This run uses the ASAP7 PDK with modified .lib files. The gates' delay, capacitance and power values were changed, so the results differ from those of the original ASAP7. The other PDK files (.lef, .gds, wire RC) are unchanged.

===== src/rtl/sram_pattern_sequencer.sv =====
// SRAM self-test sequencer: full write pass then read-back pass against a
// selectable data pattern, reporting mismatch count and first failing word.
module sram_pattern_sequencer #(
   parameter int unsigned ADDR_W    = 19,
   parameter int unsigned DATA_W    = 8,
   parameter int unsigned LAST_ADDR = 2**19 - 1,
   parameter int unsigned ERR_W     = 20
) (
   input  logic              clk,
   input  logic              rst_n,
   input  logic              start_i,
   input  logic [1:0]        pattern_sel_i,
   input  logic [DATA_W-1:0] pattern_val_i,
   output logic              running_o,
   output logic              done_o,
   output logic              pass_o,
   output logic [ERR_W-1:0]  err_count_o,
   output logic [ADDR_W-1:0] first_err_addr_o,
   output logic [DATA_W-1:0] first_err_data_o,
   output logic              ctrl_start_o,
   output logic              ctrl_rw_o,
   output logic [ADDR_W-1:0] ctrl_addr_o,
   output logic [DATA_W-1:0] ctrl_wdata_o,
   input  logic [DATA_W-1:0] ctrl_rdata_i,
   input  logic              ctrl_rd_ready_i,
   input  logic              ctrl_wr_done_i,
   input  logic              ctrl_busy_i
);

   localparam int unsigned SETTLE_W   = 3;
   localparam logic [SETTLE_W-1:0] SETTLE_CYC = SETTLE_W'(4);
   localparam logic [ADDR_W-1:0]   LAST_A     = ADDR_W'(LAST_ADDR);

   typedef enum logic [2:0] {
      S_IDLE,
      S_WR_ISSUE,
      S_WR_WAIT,
      S_RD_WAIT,
      S_DONE
   } state_e;

   state_e                state_q, state_d;
   logic [SETTLE_W-1:0]   settle_q;
   logic [1:0]            sel_q, sel_d;
   logic [DATA_W-1:0]     val_q, val_d;
   logic [ADDR_W-1:0]     addr_q, addr_d;
   logic [DATA_W-1:0]     wdata_q, wdata_d;
   logic                  rw_q, rw_d;
   logic                  cstart_q, cstart_d;
   logic                  running_q, running_d;
   logic                  done_q, done_d;
   logic                  pass_q, pass_d;
   logic [ERR_W-1:0]      err_q, err_d;
   logic [ADDR_W-1:0]     ferr_addr_q, ferr_addr_d;
   logic [DATA_W-1:0]     ferr_data_q, ferr_data_d;

   logic                  settled_c;
   logic                  start_ok_c;
   logic                  last_c;
   logic [ADDR_W-1:0]     next_addr_c;
   logic                  mismatch_c;

   // Pattern used for both write data and expected read data.
   function automatic logic [DATA_W-1:0] pat(input logic [1:0]        sel,
                                             input logic [DATA_W-1:0] val,
                                             input logic [ADDR_W-1:0] a);
      logic [DATA_W-1:0] r;
      r = val;
      unique case (sel)
         2'd0: r = val;
         2'd1: r = DATA_W'(a);
         2'd2: r = ~DATA_W'(a);
         default: begin
            for (int i = 0; i < int'(DATA_W); i++) begin
               r[i] = ((i % 2) == 0) ^ a[0];
            end
         end
      endcase
      return r;
   endfunction

   assign settled_c   = (settle_q == SETTLE_CYC);
   assign start_ok_c  = start_i && settled_c;
   assign last_c      = (addr_q == LAST_A);
   assign next_addr_c = addr_q + ADDR_W'(1);
   assign mismatch_c  = (ctrl_rdata_i != pat(sel_q, val_q, addr_q));

   // State register and post-reset settle counter (controller has no reset).
   always_ff @(posedge clk or negedge rst_n) begin
      if (!rst_n) begin
         state_q  <= S_IDLE;
         settle_q <= '0;
      end else begin
         state_q <= state_d;
         if (!settled_c) begin
            settle_q <= settle_q + SETTLE_W'(1);
         end
      end
   end

   // Next-state logic.
   always_comb begin
      state_d = state_q;
      unique case (state_q)
         S_IDLE:     if (start_ok_c) state_d = S_WR_ISSUE;
         S_WR_ISSUE: if (!ctrl_busy_i) state_d = S_WR_WAIT;
         S_WR_WAIT:  if (ctrl_wr_done_i && last_c) state_d = S_RD_WAIT;
         S_RD_WAIT:  if (ctrl_rd_ready_i && last_c) state_d = S_DONE;
         S_DONE:     state_d = S_IDLE;
         default:    state_d = S_IDLE;
      endcase
   end

   // Output / datapath next values. A done pulse means busy drops on the
   // following cycle, so the next access is issued on the same edge.
   always_comb begin
      sel_d       = sel_q;
      val_d       = val_q;
      addr_d      = addr_q;
      wdata_d     = wdata_q;
      rw_d        = rw_q;
      cstart_d    = 1'b0;
      running_d   = running_q;
      done_d      = done_q;
      pass_d      = pass_q;
      err_d       = err_q;
      ferr_addr_d = ferr_addr_q;
      ferr_data_d = ferr_data_q;
      unique case (state_q)
         S_IDLE: begin
            if (start_ok_c) begin
               sel_d       = pattern_sel_i;
               val_d       = pattern_val_i;
               addr_d      = '0;
               err_d       = '0;
               ferr_addr_d = '0;
               ferr_data_d = '0;
               done_d      = 1'b0;
               pass_d      = 1'b0;
            end
         end
         S_WR_ISSUE: begin
            if (!ctrl_busy_i) begin
               cstart_d  = 1'b1;
               rw_d      = 1'b0;
               wdata_d   = pat(sel_q, val_q, addr_q);
               running_d = 1'b1;
            end
         end
         S_WR_WAIT: begin
            if (ctrl_wr_done_i) begin
               cstart_d = 1'b1;
               if (last_c) begin
                  addr_d = '0;
                  rw_d   = 1'b1;
               end else begin
                  addr_d  = next_addr_c;
                  rw_d    = 1'b0;
                  wdata_d = pat(sel_q, val_q, next_addr_c);
               end
            end
         end
         S_RD_WAIT: begin
            if (ctrl_rd_ready_i) begin
               if (mismatch_c) begin
                  if (err_q == '0) begin
                     ferr_addr_d = addr_q;
                     ferr_data_d = ctrl_rdata_i;
                  end
                  if (err_q != '1) begin
                     err_d = err_q + ERR_W'(1);
                  end
               end
               if (last_c) begin
                  running_d = 1'b0;
                  done_d    = 1'b1;
                  pass_d    = (err_d == '0);
               end else begin
                  addr_d   = next_addr_c;
                  rw_d     = 1'b1;
                  cstart_d = 1'b1;
               end
            end
         end
         S_DONE: ;
         default: ;
      endcase
   end

   // Registered outputs and working registers.
   always_ff @(posedge clk or negedge rst_n) begin
      if (!rst_n) begin
         sel_q       <= '0;
         val_q       <= '0;
         addr_q      <= '0;
         wdata_q     <= '0;
         rw_q        <= 1'b0;
         cstart_q    <= 1'b0;
         running_q   <= 1'b0;
         done_q      <= 1'b0;
         pass_q      <= 1'b0;
         err_q       <= '0;
         ferr_addr_q <= '0;
         ferr_data_q <= '0;
      end else begin
         sel_q       <= sel_d;
         val_q       <= val_d;
         addr_q      <= addr_d;
         wdata_q     <= wdata_d;
         rw_q        <= rw_d;
         cstart_q    <= cstart_d;
         running_q   <= running_d;
         done_q      <= done_d;
         pass_q      <= pass_d;
         err_q       <= err_d;
         ferr_addr_q <= ferr_addr_d;
         ferr_data_q <= ferr_data_d;
      end
   end

   assign running_o        = running_q;
   assign done_o           = done_q;
   assign pass_o           = pass_q;
   assign err_count_o      = err_q;
   assign first_err_addr_o = ferr_addr_q;
   assign first_err_data_o = ferr_data_q;
   assign ctrl_start_o     = cstart_q;
   assign ctrl_rw_o        = rw_q;
   assign ctrl_addr_o      = addr_q;
   assign ctrl_wdata_o     = wdata_q;

endmodule


===== config.mk =====
export PLATFORM = asap7
export DESIGN_NAME = sram_pattern_sequencer
export DESIGN_NICKNAME = d
export VERILOG_FILES = /design/src/rtl/sram_pattern_sequencer.sv
export SDC_FILE = /design/constraint.sdc
export NUM_CORES = 1
export LEC_CHECK = 0
export BC_NLDM_LIB_FILES = /design/modified/asap7sc7p5t_AO_RVT_FF_nldm_211120.lib /design/modified/asap7sc7p5t_INVBUF_RVT_FF_nldm_220122.lib /design/modified/asap7sc7p5t_OA_RVT_FF_nldm_211120.lib /design/modified/asap7sc7p5t_SIMPLE_RVT_FF_nldm_211120.lib /design/modified/asap7sc7p5t_SEQ_RVT_FF_nldm_220123.lib
export BUFFER_PORTS_ARGS = -buffer_cell BUFx2_ASAP7_75t_R
export CELL_PAD_IN_SITES_DETAIL_PLACEMENT = 1
export CELL_PAD_IN_SITES_GLOBAL_PLACEMENT = 1
export CORE_MARGIN = 0.5
export CORE_UTILIZATION = 40
export CORNER = BC
export CTS_BUF_LIST = BUFx8_ASAP7_75t_R BUFx16f_ASAP7_75t_R
export DETAILED_ROUTE_END_ITERATION = 8
export HOLD_SLACK_MARGIN = 5.0
export PLACE_DENSITY = 0.82
export SYNTH_ARGS = -nofsm -noshare
export SYNTH_HDL_FRONTEND = slang
export SYNTH_SLANG_ARGS = --single-unit

===== constraint.sdc =====
# times in ps, capacitances in fF
create_clock -name clk -period 550 [get_ports clk]
set_input_delay 165 -clock clk [delete_from_list [all_inputs] [get_ports clk]]
set_output_delay 165 -clock clk [all_outputs]
set_load 2 [all_outputs]

===== asap7_excerpts/config.mk =====
# Excerpt of asap7/config.mk
# A value set with ?= is a default, which the design's own settings replace.
export DONT_USE_CELLS          = *x1p*_ASAP7* *xp*_ASAP7*
export DONT_USE_CELLS          += SDF* ICG*
export PLACE_DENSITY ?= 0.60
export MIN_ROUTING_LAYER       ?= M2
export MIN_CLK_ROUTING_LAYER   ?= M4
export MAX_ROUTING_LAYER       ?= M7

===== asap7_excerpts/tech.lef =====
# Excerpt of asap7/lef/asap7_tech_1x_201209.lef
LAYER M1
  TYPE ROUTING ;
  DIRECTION VERTICAL ;
  PITCH 0.036 ;
  WIDTH 0.018 ;
END M1
LAYER M2
  TYPE ROUTING ;
  DIRECTION HORIZONTAL ;
  WIDTH 0.018 ;
  PITCH 0.045 0.036 ;
END M2
LAYER M3
  TYPE ROUTING ;
  DIRECTION VERTICAL ;
  PITCH 0.036 ;
  WIDTH 0.018 ;
END M3
LAYER M4
  TYPE ROUTING ;
  DIRECTION HORIZONTAL ;
  PITCH 0.048 ;
  WIDTH 0.024 ;
END M4
LAYER M5
  TYPE ROUTING ;
  DIRECTION VERTICAL ;
  PITCH 0.048 ;
  WIDTH 0.024 ;
END M5
LAYER M6
  TYPE ROUTING ;
  DIRECTION HORIZONTAL ;
  PITCH 0.064 ;
  WIDTH 0.032 ;
END M6
LAYER M7
  TYPE ROUTING ;
  DIRECTION VERTICAL ;
  PITCH 0.064 ;
  WIDTH 0.032 ;
  TYPE ROUTING ;
  DIRECTION VERTICAL ;
END M7
# Excerpt of asap7/lef/asap7sc7p5t_28_R_1x_220121a.lef
SITE asap7sc7p5t
  CLASS CORE ;
  SIZE 0.054 BY 0.270 ;
END asap7sc7p5t

===== asap7_excerpts/setRC.tcl =====
# Excerpt of asap7/setRC.tcl
# Resistance in kohm and capacitance in fF, per um of wire. Final timing uses extracted values instead.
set_layer_rc -layer M2 -resistance 4.62311E-02 -capacitance 1.84542E-01
set_layer_rc -layer M3 -resistance 3.63251E-02 -capacitance 1.53955E-01
set_layer_rc -layer M4 -resistance 2.03083E-02 -capacitance 1.89434E-01
set_layer_rc -layer M5 -resistance 1.93005E-02 -capacitance 1.71593E-01
set_layer_rc -layer M6 -resistance 1.18619E-02 -capacitance 1.76146E-01
set_layer_rc -layer M7 -resistance 1.25311E-02 -capacitance 1.47030E-01
set_wire_rc -signal -resistance 3.23151E-02 -capacitance 1.73323E-01
set_wire_rc -clock -resistance 5.13971E-02 -capacitance 1.44549E-01

===== asap7_excerpts/modified/cells.lib =====
/* modified .lib: these are not the original PDK's values */
/* An excerpt, not the whole library; the values are the modified ones that the flow read. Cells:
   for some kinds of gate, the type with the most instances after synthesis of the first run. It
   also covers part of the worst setup path after layout of the first run. Delay tables are given
   for some arcs of that path, cut to the rows and columns near its slews and loads. Where several
   tables fit an arc's edges, the slowest sets its delay; tables that set no delay on this path are
   left out. The other tables are samples, cut to their first index points. Units and nominal
   conditions, the same in each file, are given once. Other cells, attributes and tables are
   omitted. */
/* /design/modified/asap7sc7p5t_AO_RVT_FF_nldm_211120.lib (modified) */
library (asap7sc7p5t_AO_RVT_FF_nldm_211120) {
  delay_model : table_lookup;
  capacitive_load_unit (1,ff);
  leakage_power_unit : "1pW";
  time_unit : "1ps";
  voltage_unit : "1V";
  nom_voltage : 0.77;
  lu_table_template (delay_template_7x7_x1) {
    variable_1 : input_net_transition;
    variable_2 : total_output_net_capacitance;
  }
  cell (AO21x1_ASAP7_75t_R) {
    area : 0.08748;
    leakage_power () {
      value : 55.7703;
    }
    pin (Y) {
      direction : output;
      function : "(A1 * A2) + (B)";
      max_capacitance : 46.08;
      timing () {
        related_pin : "B";
        timing_sense : positive_unate;
        timing_type : combinational;
        when : "(!A1 * A2)";
        cell_fall (delay_template_7x7_x1) {
          index_1 ("5, 10");
          index_2 ("0.72, 1.44");
          values ( \
            "24.5769, 28.157", \
            "26.4051, 29.9881" \
          );
        }
      }
    }
    pin (A1) {
      direction : input;
      capacitance : 0.651008;
      rise_capacitance : 0.651008;
      fall_capacitance : 0.642177;
    }
    pin (A2) {
      direction : input;
      capacitance : 0.665882;
      rise_capacitance : 0.665882;
      fall_capacitance : 0.665701;
    }
    pin (B) {
      direction : input;
      capacitance : 0.666186;
      rise_capacitance : 0.658159;
      fall_capacitance : 0.666186;
    }
  }
}
/* /design/modified/asap7sc7p5t_INVBUF_RVT_FF_nldm_220122.lib (modified) */
library (asap7sc7p5t_INVBUF_RVT_FF_nldm_211120) {
  lu_table_template (delay_template_7x7_x1) {
    variable_1 : input_net_transition;
    variable_2 : total_output_net_capacitance;
  }
  power_lut_template (power_template_7x7_x1) {
    variable_1 : input_transition_time;
    variable_2 : total_output_net_capacitance;
  }
  cell (BUFx2_ASAP7_75t_R) {
    area : 0.0729;
    leakage_power () {
      value : 41.7497;
    }
    pin (Y) {
      direction : output;
      function : "A";
      max_capacitance : 92.16;
    }
    pin (A) {
      direction : input;
      capacitance : 0.536649;
      rise_capacitance : 0.536649;
      fall_capacitance : 0.536337;
    }
  }
  cell (BUFx3_ASAP7_75t_R) {
    area : 0.08748;
    pin (Y) {
      direction : output;
      function : "A";
      max_capacitance : 92.16;
      timing () {
        related_pin : "A";
        timing_sense : positive_unate;
        timing_type : combinational;
        cell_rise (delay_template_7x7_x1) {
          index_1 ("40, 80, 160");
          index_2 ("5.76, 11.52, 23.04");
          values ( \
            "28.8726, 35.3003, 47.5904", \
            "34.6427, 41.0948, 53.4588", \
            "42.0677, 48.5048, 60.7853" \
          );
        }
      }
    }
    pin (A) {
      direction : input;
      capacitance : 0.644967;
      rise_capacitance : 0.64483;
      fall_capacitance : 0.644967;
    }
  }
  cell (INVx1_ASAP7_75t_R) {
    area : 0.04374;
    leakage_power () {
      value : 23.8098;
    }
    pin (Y) {
      direction : output;
      function : "!A";
      max_capacitance : 46.08;
      timing () {
        related_pin : "A";
        timing_sense : negative_unate;
        timing_type : combinational;
        cell_fall (delay_template_7x7_x1) {
          index_1 ("40, 80, 160");
          index_2 ("1.44, 2.88, 5.76");
          values ( \
            "18.744, 26.9198, 39.2399", \
            "23.796, 34.5902, 51.3027", \
            "29.6711, 44.1546, 66.0149" \
          );
        }
      }
      internal_power () {
        related_pin : "A";
        rise_power (power_template_7x7_x1) {
          index_1 ("5, 10, 20");
          index_2 ("0.72, 1.44");
          values ( \
            "0.262272, 0.270115", \
            "0.252522, 0.257243", \
            "0.255928, 0.257772" \
          );
        }
      }
    }
    pin (A) {
      direction : input;
      capacitance : 0.738413;
      rise_capacitance : 0.738372;
      fall_capacitance : 0.738413;
    }
  }
}
/* /design/modified/asap7sc7p5t_OA_RVT_FF_nldm_211120.lib (modified) */
library (asap7sc7p5t_OA_RVT_FF_nldm_211120) {
  lu_table_template (delay_template_7x7_x1) {
    variable_1 : input_net_transition;
    variable_2 : total_output_net_capacitance;
  }
  power_lut_template (power_template_7x7_x1) {
    variable_1 : input_transition_time;
    variable_2 : total_output_net_capacitance;
  }
  cell (OA211x2_ASAP7_75t_R) {
    area : 0.11664;
    leakage_power () {
      value : 75.8103;
    }
    pin (Y) {
      direction : output;
      function : "(A1 * B * C) + (A2 * B * C)";
      max_capacitance : 92.16;
      internal_power () {
        related_pin : "C";
        when : "(!A1 * A2 * B)";
        rise_power (power_template_7x7_x1) {
          index_1 ("5, 10, 20");
          index_2 ("1.44, 2.88");
          values ( \
            "0.270896, 0.277977", \
            "0.268383, 0.275225", \
            "0.265265, 0.271046" \
          );
        }
      }
    }
    pin (A1) {
      direction : input;
      capacitance : 0.487049;
      rise_capacitance : 0.482975;
      fall_capacitance : 0.487049;
    }
    pin (A2) {
      direction : input;
      capacitance : 0.513377;
      rise_capacitance : 0.51306;
      fall_capacitance : 0.513377;
    }
    pin (B) {
      direction : input;
      capacitance : 0.393315;
      rise_capacitance : 0.393315;
      fall_capacitance : 0.387262;
    }
    pin (C) {
      direction : input;
      capacitance : 0.402535;
      rise_capacitance : 0.402535;
      fall_capacitance : 0.395228;
    }
  }
  cell (OAI21x1_ASAP7_75t_R) {
    area : 0.11664;
    pin (Y) {
      direction : output;
      function : "(!A1 * !A2) + (!B)";
      max_capacitance : 46.08;
      timing () {
        related_pin : "A2";
        timing_sense : negative_unate;
        timing_type : combinational;
        cell_rise (delay_template_7x7_x1) {
          index_1 ("5, 10, 20, 40");
          index_2 ("0.72, 1.44, 2.88");
          values ( \
            "9.52811, 11.8755, 16.4926", \
            "10.9962, 13.3769, 18.0145", \
            "13.2779, 15.9973, 21.011", \
            "16.587, 19.9078, 25.7169" \
          );
        }
      }
    }
    pin (A1) {
      direction : input;
      capacitance : 1.11529;
      rise_capacitance : 1.11529;
      fall_capacitance : 1.10243;
    }
    pin (A2) {
      direction : input;
      capacitance : 0.971028;
      rise_capacitance : 0.969849;
      fall_capacitance : 0.971028;
    }
    pin (B) {
      direction : input;
      capacitance : 1.241;
      rise_capacitance : 1.24044;
      fall_capacitance : 1.241;
    }
  }
}
/* /design/modified/asap7sc7p5t_SIMPLE_RVT_FF_nldm_211120.lib (modified) */
library (asap7sc7p5t_SIMPLE_RVT_FF_nldm_250407) {
  lu_table_template (delay_template_7x7) {
    variable_1 : input_net_transition;
    variable_2 : total_output_net_capacitance;
  }
  cell (AND3x1_ASAP7_75t_R) {
    area : 0.08748;
    cell_leakage_power : 30.3067;
    leakage_power () {
      value : 30.3067;
    }
    pin (Y) {
      direction : output;
      function : "(A * B * C)";
      max_capacitance : 46.08;
    }
    pin (A) {
      direction : input;
      capacitance : 0.633722;
      rise_capacitance : 0.632849;
      fall_capacitance : 0.633722;
    }
    pin (B) {
      direction : input;
      capacitance : 0.594074;
      rise_capacitance : 0.594074;
      fall_capacitance : 0.583238;
    }
    pin (C) {
      direction : input;
      capacitance : 0.626054;
      rise_capacitance : 0.626054;
      fall_capacitance : 0.614474;
    }
  }
  cell (AND5x1_ASAP7_75t_R) {
    area : 0.11664;
    pin (Y) {
      direction : output;
      function : "(A * B * C * D * E)";
      max_capacitance : 368.64;
      timing () {
        related_pin : "E";
        timing_sense : positive_unate;
        timing_type : combinational;
        cell_fall (delay_template_7x7) {
          index_1 ("40, 80");
          index_2 ("5.76, 11.52");
          values ( \
            "48.305, 64.632", \
            "58.471, 74.8496" \
          );
        }
      }
    }
    pin (A) {
      direction : input;
      capacitance : 0.548808;
      rise_capacitance : 0.546997;
      fall_capacitance : 0.548808;
    }
    pin (B) {
      direction : input;
      capacitance : 0.505408;
      rise_capacitance : 0.505408;
      fall_capacitance : 0.495581;
    }
    pin (C) {
      direction : input;
      capacitance : 0.504037;
      rise_capacitance : 0.504037;
      fall_capacitance : 0.493334;
    }
    pin (D) {
      direction : input;
      capacitance : 0.503725;
      rise_capacitance : 0.503725;
      fall_capacitance : 0.492435;
    }
    pin (E) {
      direction : input;
      capacitance : 0.543593;
      rise_capacitance : 0.543593;
      fall_capacitance : 0.53146;
    }
  }
  cell (NAND2x1_ASAP7_75t_R) {
    area : 0.08748;
    cell_leakage_power : 62.0694;
    leakage_power () {
      value : 62.0694;
    }
    pin (Y) {
      direction : output;
      function : "(!A) + (!B)";
      max_capacitance : 46.08;
      timing () {
        related_pin : "A";
        timing_sense : negative_unate;
        timing_type : combinational;
        cell_rise (delay_template_7x7) {
          index_1 ("5, 10, 20");
          index_2 ("0.72, 1.44, 2.88");
          values ( \
            "11.012, 13.8552, 19.382", \
            "13.3395, 16.1996, 21.7641", \
            "17.4579, 20.8611, 26.6449" \
          );
        }
      }
    }
    pin (A) {
      direction : input;
      capacitance : 1.08977;
      rise_capacitance : 1.08977;
      fall_capacitance : 1.05576;
    }
    pin (B) {
      direction : input;
      capacitance : 1.09136;
      rise_capacitance : 1.08973;
      fall_capacitance : 1.09136;
    }
  }
  cell (NOR2x1_ASAP7_75t_R) {
    area : 0.08748;
    cell_leakage_power : 24.3126;
    leakage_power () {
      value : 24.3126;
    }
    pin (Y) {
      direction : output;
      function : "(!A * !B)";
      max_capacitance : 46.08;
      timing () {
        related_pin : "A";
        timing_sense : negative_unate;
        timing_type : combinational;
        cell_rise (delay_template_7x7) {
          index_1 ("5, 10, 20");
          index_2 ("0.72, 1.44");
          values ( \
            "10.8458, 13.8654", \
            "12.7939, 15.91", \
            "15.3038, 19.0189" \
          );
        }
      }
    }
    pin (A) {
      direction : input;
      capacitance : 1.31822;
      rise_capacitance : 1.27383;
      fall_capacitance : 1.31822;
    }
    pin (B) {
      direction : input;
      capacitance : 1.33607;
      rise_capacitance : 1.33607;
      fall_capacitance : 1.3337;
    }
  }
  cell (OR3x1_ASAP7_75t_R) {
    area : 0.08748;
    cell_leakage_power : 60.4296;
    leakage_power () {
      value : 60.4296;
    }
    pin (Y) {
      direction : output;
      function : "(A) + (B) + (C)";
      max_capacitance : 46.08;
    }
    pin (A) {
      direction : input;
      capacitance : 0.588326;
      rise_capacitance : 0.588326;
      fall_capacitance : 0.58722;
    }
    pin (B) {
      direction : input;
      capacitance : 0.551868;
      rise_capacitance : 0.541314;
      fall_capacitance : 0.551868;
    }
    pin (C) {
      direction : input;
      capacitance : 0.581641;
      rise_capacitance : 0.569847;
      fall_capacitance : 0.581641;
    }
  }
  cell (OR4x1_ASAP7_75t_R) {
    area : 0.10206;
    pin (Y) {
      direction : output;
      function : "(A) + (B) + (C) + (D)";
      max_capacitance : 46.08;
      timing () {
        related_pin : "B";
        timing_sense : positive_unate;
        timing_type : combinational;
        cell_fall (delay_template_7x7) {
          index_1 ("80, 160");
          index_2 ("1.44, 2.88, 5.76, 11.52");
          values ( \
            "57.3058, 64.3527, 76.1583, 96.9637", \
            "72.3102, 79.6137, 91.5886, 112.485" \
          );
        }
      }
    }
    pin (A) {
      direction : input;
      capacitance : 0.591237;
      rise_capacitance : 0.591237;
      fall_capacitance : 0.589842;
    }
    pin (B) {
      direction : input;
      capacitance : 0.552281;
      rise_capacitance : 0.54193;
      fall_capacitance : 0.552281;
    }
    pin (C) {
      direction : input;
      capacitance : 0.551101;
      rise_capacitance : 0.539699;
      fall_capacitance : 0.551101;
    }
    pin (D) {
      direction : input;
      capacitance : 0.567399;
      rise_capacitance : 0.555003;
      fall_capacitance : 0.567399;
    }
  }
  cell (TIEHIx1_ASAP7_75t_R) {
    area : 0.04374;
    cell_leakage_power : 0.639986;
    leakage_power () {
      value : 0.639986;
    }
    pin (H) {
      direction : output;
      function : "1";
    }
  }
  cell (XNOR2x2_ASAP7_75t_R) {
    area : 0.16038;
    cell_leakage_power : 103.425;
    leakage_power () {
      value : 103.425;
    }
    pin (Y) {
      direction : output;
      function : "(A * B) + (!A * !B)";
      max_capacitance : 92.16;
      timing () {
        related_pin : "A";
        timing_sense : non_unate;
        timing_type : combinational;
        cell_rise (delay_template_7x7) {
          index_1 ("5, 10, 20");
          index_2 ("1.44, 2.88");
          values ( \
            "35.4574, 39.3346", \
            "37.4331, 41.3196", \
            "40.8911, 44.7726" \
          );
        }
      }
    }
    pin (A) {
      direction : input;
      capacitance : 1.02813;
      rise_capacitance : 1.02204;
      fall_capacitance : 1.02813;
    }
    pin (B) {
      direction : input;
      capacitance : 0.963623;
      rise_capacitance : 0.963623;
      fall_capacitance : 0.872306;
    }
  }
}
/* /design/modified/asap7sc7p5t_SEQ_RVT_FF_nldm_220123.lib (modified) */
library (asap7sc7p5t_SEQ_RVT_FF_nldm_220123) {
  lu_table_template (delay_template_7x7) {
    variable_1 : input_net_transition;
    variable_2 : total_output_net_capacitance;
  }
  power_lut_template (passive_power_template_7x1) {
    variable_1 : input_transition_time;
  }
  cell (DFFASRHQNx1_ASAP7_75t_R) {
    area : 0.37908;
    leakage_power () {
      value : 167.79;
    }
    pin (QN) {
      direction : output;
      function : "IQN";
      max_capacitance : 46.08;
      timing () {
        related_pin : "CLK";
        timing_sense : non_unate;
        timing_type : rising_edge;
        cell_fall (delay_template_7x7) {
          index_1 ("10, 20");
          index_2 ("5.76, 11.52");
          values ( \
            "93.2591, 118.271", \
            "97.7753, 122.783" \
          );
        }
      }
    }
    pin (CLK) {
      direction : input;
      capacitance : 0.503152;
      rise_capacitance : 0.503152;
      fall_capacitance : 0.502958;
      internal_power () {
        when : "(!D * !RESETN * !SETN * !QN)";
        rise_power (passive_power_template_7x1) {
          index_1 ("5, 10");
          values ( \
            "0.58872, 0.580202" \
          );
        }
      }
    }
    pin (D) {
      direction : input;
      capacitance : 0.623429;
      rise_capacitance : 0.623429;
      fall_capacitance : 0.620511;
    }
    pin (RESETN) {
      direction : input;
      capacitance : 0.802909;
      rise_capacitance : 0.802909;
      fall_capacitance : 0.800303;
    }
    pin (SETN) {
      direction : input;
      capacitance : 1.16446;
      rise_capacitance : 1.16211;
      fall_capacitance : 1.16446;
    }
    ff (IQN,IQNN) {
      clear : "!SETN";
      clocked_on : "CLK";
      next_state : "!D";
      preset : "!RESETN";
    }
  }
}

(results with the modified .lib)
; ---- The excerpt's cells in the synthesized netlist of the first run
[synth_cell_usage]
columns = lib_cell, n, area_um2
row1 = INVx1, 107, 4.680
row2 = DFFASRHQNx1, 95, 36.013
row3 = AO21x1, 45, 3.937
row4 = OA211x2, 40, 4.666
row5 = OR3x1, 40, 3.499
row6 = NAND2x1, 35, 3.062
row7 = BUFx2, 30, 2.187
row8 = AND3x1, 27, 2.362
row9 = XNOR2x2, 18, 2.887
row10 = NOR2x1, 18, 1.575
row11 = OAI21x1, 16, 1.866
row12 = OR4x1, 9, 0.919
row13 = AND5x1, 7, 0.816
row14 = BUFx3, 2, 0.175
row15 = TIEHIx1, 1, 0.044
row16 = types not in the excerpt (17), 126, 14.638
row17 = total, 616, 83.325

; ---- Slew, load and delay along the final worst setup path of the first run
; With extracted wires. A load is pins plus wire; the timer also models wire resistance, so a delay can differ from the table's value at that load.
[layout_path_start]
kind = reg-to-reg
launch_clk_at_ps = 50.4
[layout_arcs]
columns = lib_cell, pins, edges, input_wire_delay_ps, input_transition_ps, output_load_fF, arc_delay_ps, out_arrival_ps
row1 = DFFASRHQNx1, CLK->QN, rise->fall, 0.0, 17.5, 10.05, 113.7, 164.1
row2 = OR4x1, B->Y, fall->fall, 1.2, 104.8, 4.32, 74.7, 240.1
row3 = OR4x1, D->Y, fall->fall, 0.4, 44.1, 2.08, 51.1, 291.7
row4 = OR4x1, A->Y, fall->fall, 0.3, 26.0, 4.26, 55.0, 346.9
row5 = AND3x1, C->Y, fall->fall, 0.5, 42.1, 1.11, 25.9, 373.3
row6 = OAI21x1, A2->Y, fall->rise, 0.1, 11.4, 2.25, 16.3, 389.7
row7 = BUFx3, A->Y, rise->rise, 0.1, 42.8, 14.19, 37.8, 427.6
row8 = INVx1, A->Y, rise->fall, 1.9, 40.4, 5.73, 38.8, 468.2
row9 = AND5x1, E->Y, fall->fall, 0.1, 52.3, 0.76, 37.2, 505.6
row10 = AO21x1, B->Y, fall->fall, 0.1, 9.1, 0.97, 27.3, 533.0
row11 = AO32x1, A3->Y, fall->fall, 0.1, 14.9, 0.79, 40.0, 573.1
[layout_path_end]
arrival_ps = 573.2
required_time_ps = 593.9
slack_ps = 20.8

(results with the modified .lib)
==> results.ini, run 1 <==
[synthesis]
synth_compound_area_frac = 0.2483
syn_avg_cell_area_sq_um = 0.1353
yosys.area_share.xor_xnor = 0.03657
synth-simple-area-share = 0.1958
syn_inst = 616
synth_fa_ha_area_frac = 0
synth_seq_cells = 95
synth_top_area_share = 0.4322
synth.area.top_cells = DFFASRHQNx1 43%, INVx1 5.6%, OA211x2 5.6%
synthDistinctLibCells = 32
synth_top_cell_by_area = DFFASRHQNx1
synth_area_sq_um = 83.33
synth_comb_area_leader = compound AO/OA/AOI/OAI gates
yosysSeqAreaShare = 0.4322
yosys_warnings = 1

[timing]
finalHoldViolCount = 0
slew_viol_final = 0
rsz0062_at_grt = false
worstMarginPinSlew_ps = 204.7
finalCriticalPeriod_ps = 529.2
setup-violations-final = 0
relSlewSlack = 0.3602
fmax_mhz = 1890
hold_ws_ps = 60.77
fin_crit_sh = 0.9622
skew_ps = 3.806
fin_tns_setup_ps = 0

[die]
core_area_sq_um = 205.5
num_io_pins = 103
start_util = 0.4054
die_w_um = 15.43
die_area_sq_um = 238.2
rows = 53
die-height_um = 15.43

[power_and_ir_drop]
ir_worst_vdd_mv = 4.011
total_power_mw = 1.881
powerDensity_mw_per_mm2 = 18710
power.leakage_nw = 34.74

[grt]
grt_usage = 0.1045
grt_pass1_wl_um = 3191
grt_max_degree = 96
grt_pass1_vias = 5992
grt.overflow.total = 0

[final_layout]
drive_gt1_frac = 0.3224
nets = 841
area_delta_synth_final_pct = 20.65
fillers = 1429
antenna_cells = 0

[run_status]
status = finished, final reports clean

[clock_network]
tritoncts = built
clock-root-buffer = BUFx8
hold_buffers = 0
numCtsBuffers = 9
htreeDepth = 3
cts.sinks = 95
cts-root-to-sink-buffers = 2
path_clk_slew_ps = 18
clkLatencyLatePin_ps = 52

[routing]
drt_first_pass_iters = 4
ant_nets = 0
drt_first_iter_violations = 143
wl_per_cell_um = 2.216
vias_per_cell = 7.172
drt_wl_total_um = 2056
num_vias = 6656
drcViolationCount = 0

[setup_path]
crit_path_start_kind = flop
regToRegSetupSlack_ps = 21
path_class = flop to flop
cp_max_fo = 16
endpoint_kind = flop
cp.arrival_ps = 573
critPathRequiredTime_ps = 594

[job]
maxCapViolations = 0

[place]
post-dp-hpwl_um = 1515
port_buffers = 102
gp_congestion = 0.5675

[worst_hold_path]
hp-class = flop to flop

## synth_stat cells (all sizes together)
cell type,number
AND2,17
NOR2,18
XOR2,1
XNOR2,18
OA211,40
OR2,11
AO32,10
AOI21,6
INV,108
BUF,33
AOI211,5
AND5,7
AO221,1
OA21,29
OAI21,16
OAI22,27
DFFASRHQN,95
AOI22,2
OR3,40
NAND2,35
AO21,45
OA22,1
AND4,7
NAND3,2
OR5,5
TIEHI,1
AND3,27
OR4,9
## critical path: stages (launching register included)
cell and delay, ps:
DFFASRHQNx1 114, OR4x1 75, OR4x1 51, OR4x1 55
AND3x1 26, OAI21x1 16, BUFx3 38, INVx1 39
AND5x1 37, AO21x1 27, AO32x1 40
## cells by family after synthesis
| family | after synthesis |
|---|---|
| AO/OA/AOI/OAI | 182 |
| XOR/XNOR | 19 |
| buffers and inverters | 141 |
| flip-flops | 95 |
| other | 1 |
| AND/OR/NAND/NOR | 178 |
## flip-flops by register name, summed over array words and instances (netlist names)
register	cells
ctrl_addr_o	19
ctrl_rw_o	1
ctrl_start_o	1
ctrl_wdata_o	8
done_o	1
err_count_o	20
first_err_addr_o	19
first_err_data_o	8
pass_o	1
running_o	1
sel_q	2
settle_q	3
state_q	3
val_q	8
## metrics by stage
stage | util | std cells | setup WS [ps] | area [sq um]
detailed placement | 0.4757 | 910 | 18.26 | 97.79
finish | 0.4891 | 928 | 20.78 | 100.5
global placement | 0.4757 | 910 | 24.62 | 97.79
global route | 0.4891 | 928 | 10.65 | 100.5
floorplan | - | 710 | 45.51 | 87.44
CTS | 0.4877 | 926 | 13.95 | 100.2
## final cells by class
class,count,area (sq um),share of cell area
Multi-Input combinational cell,379,40.11,0.3990
Inverter,108,4.739,0.04714
Tap cell,106,3.091,0.03075
Clock buffer,10,1.895,0.01885
Clock inverter,6,0.5540,0.005511
Timing Repair Buffer,129,9.973,0.09920
Sequential cell,95,36.01,0.3582
Tie cell,95,4.155,0.04133
## layout by cell type, fill, tap and decap left out
master,n
AOI21x1,6
TIEHIx1,95
NAND3x1,2
AOI211x1,5
AO32x1,10
OA22x2,1
INVx3,1
NAND2x2,1
AND2x2,17
INVx2,2
INVx1,107
OA211x2,40
NAND2x1,34
OR2x2,11
BUFx3,24
OR4x1,9
XOR2x2,1
BUFx6f,3
BUFx2,102
AND5x1,7
AO221x1,1
BUFx8,9
NOR2x1,18
AND3x1,27
OA21x2,29
XNOR2x2,18
OAI22x1,27
DFFASRHQNx1,95
AO21x1,45
OR5x1,4
OR3x1,40
INVx5,3
OAI21x1,16
BUFx16f,1
AND4x1,7
AOI22x1,2
INVx6,1
OR5x2,1
## layer usage
layer  up-vias  GRT usage  wire length [um]
M3         411     0.2074              1005
M7           -          0                 0
M6           0          0                 0
M2        3759     0.2557               816
M4          54    0.02056               185
M5           0    0.02726                49
M1        2432          -                 -
## where the power goes
group | leakage (nW) | switching, mW | internal, mW
logic | 24.7 | 0.411 | 0.560
clock network | 1.12 | 0.102 | 0.161
registers | 8.95 | 0.0851 | 0.561
total | 34.7 | 0.598 | 1.28
## final timing paths
| check | start | endpoint | depth (start not counted) |
|---|---|---|---|
| hold reg to reg | first_err_addr_o[5]$_DFFE_PN0P_ | first_err_addr_o[5]$_DFFE_PN0P_ | 1 |
| setup reg to reg | ctrl_addr_o[1]$_DFFE_PN0P_ | ctrl_addr_o[7]$_DFFE_PN0P_ | 10 |
| max in group asynchronous | rst_n | ctrl_addr_o[0]$_DFFE_PN0P_ | 2 |
| setup / recovery | ctrl_addr_o[1]$_DFFE_PN0P_ | ctrl_addr_o[7]$_DFFE_PN0P_ | 10 |
| min in group asynchronous | rst_n | val_q[0]$_DFFE_PN0P_ | 2 |
| hold / removal | first_err_addr_o[5]$_DFFE_PN0P_ | first_err_addr_o[5]$_DFFE_PN0P_ | 1 |
## what timing repair did
action	in CTS	in global routing
gates resized for setup	0	1
endpoints found under the setup margin	0	1
setup buffers	0	2
No activity file was read; power rests on OpenSTA's default activity.
==> inputs of run 2 (changes only) <==
ABC_AREA = 1   (was unset)
PLACE_DENSITY = 0.81   (was 0.82)
(results with the modified .lib)
==> run 2 against run 1 <==
Count of clock-buffer cells in the layout unchanged. Area after synthesis increased by 21%. Wire length increased by 5.4%. Clock skew increased by 0.68 ps. Non-clock buffer count decreased by 5. Largest cell class unchanged. Fmax increased by 3.6%.
==> results.ini, run 2 <==
[synthesis]
synth_top_cell_by_area = DFFASRHQNx1
syn_inst = 800
synth_top_flop_cell = DFFASRHQNx1
yosys_warnings = 1
netlist_top_cells_count = 141 x INVx1, 116 x OAI21x1, 95 x DFFASRHQNx1
yosysMostFrequentCell = INVx1
synth_seq_cells = 95
synthDistinctLibCells = 36
yosysSeqAreaShare = 0.3581
synth_area_sq_um = 100.6
syn_avg_cell_area_sq_um = 0.1257
synth.area.top_cells = DFFASRHQNx1 36%, OAI21x1 13%, NAND2x1 8.0%
synthArstFlopShare = 1.000
synth_top_area_share = 0.3581

[routing]
ant_nets = 0
num_vias = 7357
drcViolationCount = 0
wl_m3_um = 1084
wl_m2_um = 886
drt_first_iter_violations = 163
wl_m4_um = 132
drt_wl_total_um = 2167
wl_per_cell_um = 1.966
vias_per_cell = 6.676
drt_first_pass_iters = 4

[power_and_ir_drop]
clkPwrFrac = 0.133
power.leakage_nw = 41.25
comb_power_share = 0.559
powerDensity_mw_per_mm2 = 16310
seqPwrFrac = 0.308
power.switching_uw = 704.3
p_int_mw = 1.176
swShare = 0.3746
ir_worst_vdd_mv = 5.101

[clock_network]
cts_setup_buffers = 0
numCtsBuffers = 9
cts.sinks = 95
hold_buffers = 0
clkLatencyLatePin_ps = 53
path_clk_slew_ps = 19
cts-root-to-sink-buffers = 2
cts_resized = 0
htreeDepth = 3
tritoncts = built
clock-root-buffer = BUFx8

[die]
rows = 58
start_util = 0.4072
die_area_sq_um = 284.1
num_io_pins = 103
core_area_sq_um = 246.9
die-height_um = 16.86
die_w_um = 16.86

[final_layout]
largest_reg_flops = 20
nets = 1005
final_common_cell = INVx1
layout_common_cells = 141 x INVx1, 116 x OAI21x1, 101 x BUFx2
drive_gt1_frac = 0.2566
area_delta_synth_final_pct = 14.66
finish.utilization = 0.4669
antenna_cells = 0
design_area_sq_um = 115.3
stdcell_count = 1102

[place]
port_buffers = 102
post-dp-hpwl_um = 1682
dpl_cell_area_sq_um = 112.8
gp_congestion = 0.5848
dp.cells = 1086

[job]
maxCapViolations = 0

[timing]
finalCriticalPeriod_ps = 510.7
setup-violations-final = 0
fin_crit_sh = 0.9286
relSlewSlack = 0.2965
fmax_mhz = 1958
rsz0062_at_grt = false
worstMarginPinSlew_ps = 225.1
fin_tns_setup_ps = 0
finalHoldViolCount = 0
slew_viol_final = 0
skew_ps = 4.482
hold_ws_ps = 60.79

[setup_path]
worstReg2RegStart = sel_q[0]$_DFFE_PN0P_
critPathRequiredTime_ps = 580
crit_path_start_kind = flop
regToRegSetupSlack_ps = 39
reg2reg_depth = 13
cp.arrival_ps = 541
endpoint_kind = flop
path_class = flop to flop
r2r-end = first_err_addr_o[8]$_DFFE_PN0P_
cp_max_fo = 26

[run_status]
status = finished, final reports clean

[worst_hold_path]
hp-class = flop to flop
whs_path_depth = 1
min_to = done_o$_DFFE_PN0P_
min_from = done_o$_DFFE_PN0P_

[grt]
grt_pass1_vias = 6962
grt_pass1_wl_um = 3515
grt.overflow.total = 0
grt_max_degree = 65
grt_usage = 0.09561

## run 2: cell types whose count changed in the layout (fill, tap and decap cells not counted), sizes merged, moves of 30 or more
| cell | previous run | this run |
|---|---|---|
| OR3 | 40 | 3 |
| OA211 | 40 | 0 |
| AND2 | 17 | 47 |
| NAND2 | 35 | 97 |
| OAI21 | 16 | 116 |
| NOR2 | 18 | 48 |
| INV | 114 | 152 |
## run 2: worst max-delay path, stage by stage (launching register included)
cell and delay (ps):
DFFASRHQNx1 71, BUFx6f 31, INVx2 43, AND3x2 43
INVx3 21, NAND3x1 28, NAND2x1 17, NAND2x1 27
NOR2x2 20, NAND2x2 16, BUFx3 41, AND3x1 32
BUFx3 37, AO21x2 41
## run 2: cell families after synthesis
logic type / share of synthesized area
simple gates: 0.2601
xor+xnor: 0.02233
compound gates: 0.2450
other cells: 0.0004350
flops: 0.3581
buf+inv: 0.1140
## run 2: through the flow
stage / setup WS, ps / power [mW]
3_5_place_dp: 54.16 / 1.642
6_report: 39.25 / 1.880
4_1_cts: 49.21 / 1.887
2_1_floorplan: 122.9 / 1.530
5_1_grt: 29.33 / 1.939
3_3_place_gp: 61.32 / 1.633
## run 2: final cells by class
cell class	count	area, sq um
Tie cell	95	4.155
Clock inverter	6	0.7727
Tap cell	116	3.383
Multi-Input combinational cell	509	53.06
Inverter	147	6.561
Clock buffer	10	1.750
Fill cell	1721	131.6
Sequential cell	95	36.01
Timing Repair Buffer	124	9.608
## run 2: layer usage
metal,up-vias,track usage,share of wire
M7,-,0,0
M6,0,0,0
M5,0,0.02595,0.029
M4,73,0.01553,0.061
M3,326,0.1908,0.50
M2,4140,0.2348,0.41
M1,2818,-,-
## run 2: how the worst max path moves through the flow
stage / start / to / slack, ps
finish: sel_q[0]$_DFFE_PN0P_ / first_err_addr_o[8]$_DFFE_PN0P_ / 39
global route: sel_q[0]$_DFFE_PN0P_ / first_err_addr_o[17]$_DFFE_PN0P_ / 29
detailed placement: sel_q[1]$_DFFE_PN0P_ / first_err_addr_o[12]$_DFFE_PN0P_ / 54
CTS: sel_q[0]$_DFFE_PN0P_ / first_err_addr_o[17]$_DFFE_PN0P_ / 49
floorplan: ctrl_addr_o[3]$_DFFE_PN0P_ / ctrl_addr_o[3]$_DFFE_PN0P_ / 123
global placement: sel_q[0]$_DFFE_PN0P_ / first_err_addr_o[15]$_DFFE_PN0P_ / 61
## run 2: power by group through the flow
stage / Clock, mW / Combinational [mW] / Sequential, mW
5_1_grt: 0.260 / 1.10 / 0.583
4_1_cts: 0.252 / 1.05 / 0.580
2_1_floorplan: 0 / 0.963 / 0.568
6_report: 0.249 / 1.05 / 0.580
3_5_place_dp: 0 / 1.05 / 0.590
3_3_place_gp: 0 / 1.04 / 0.589
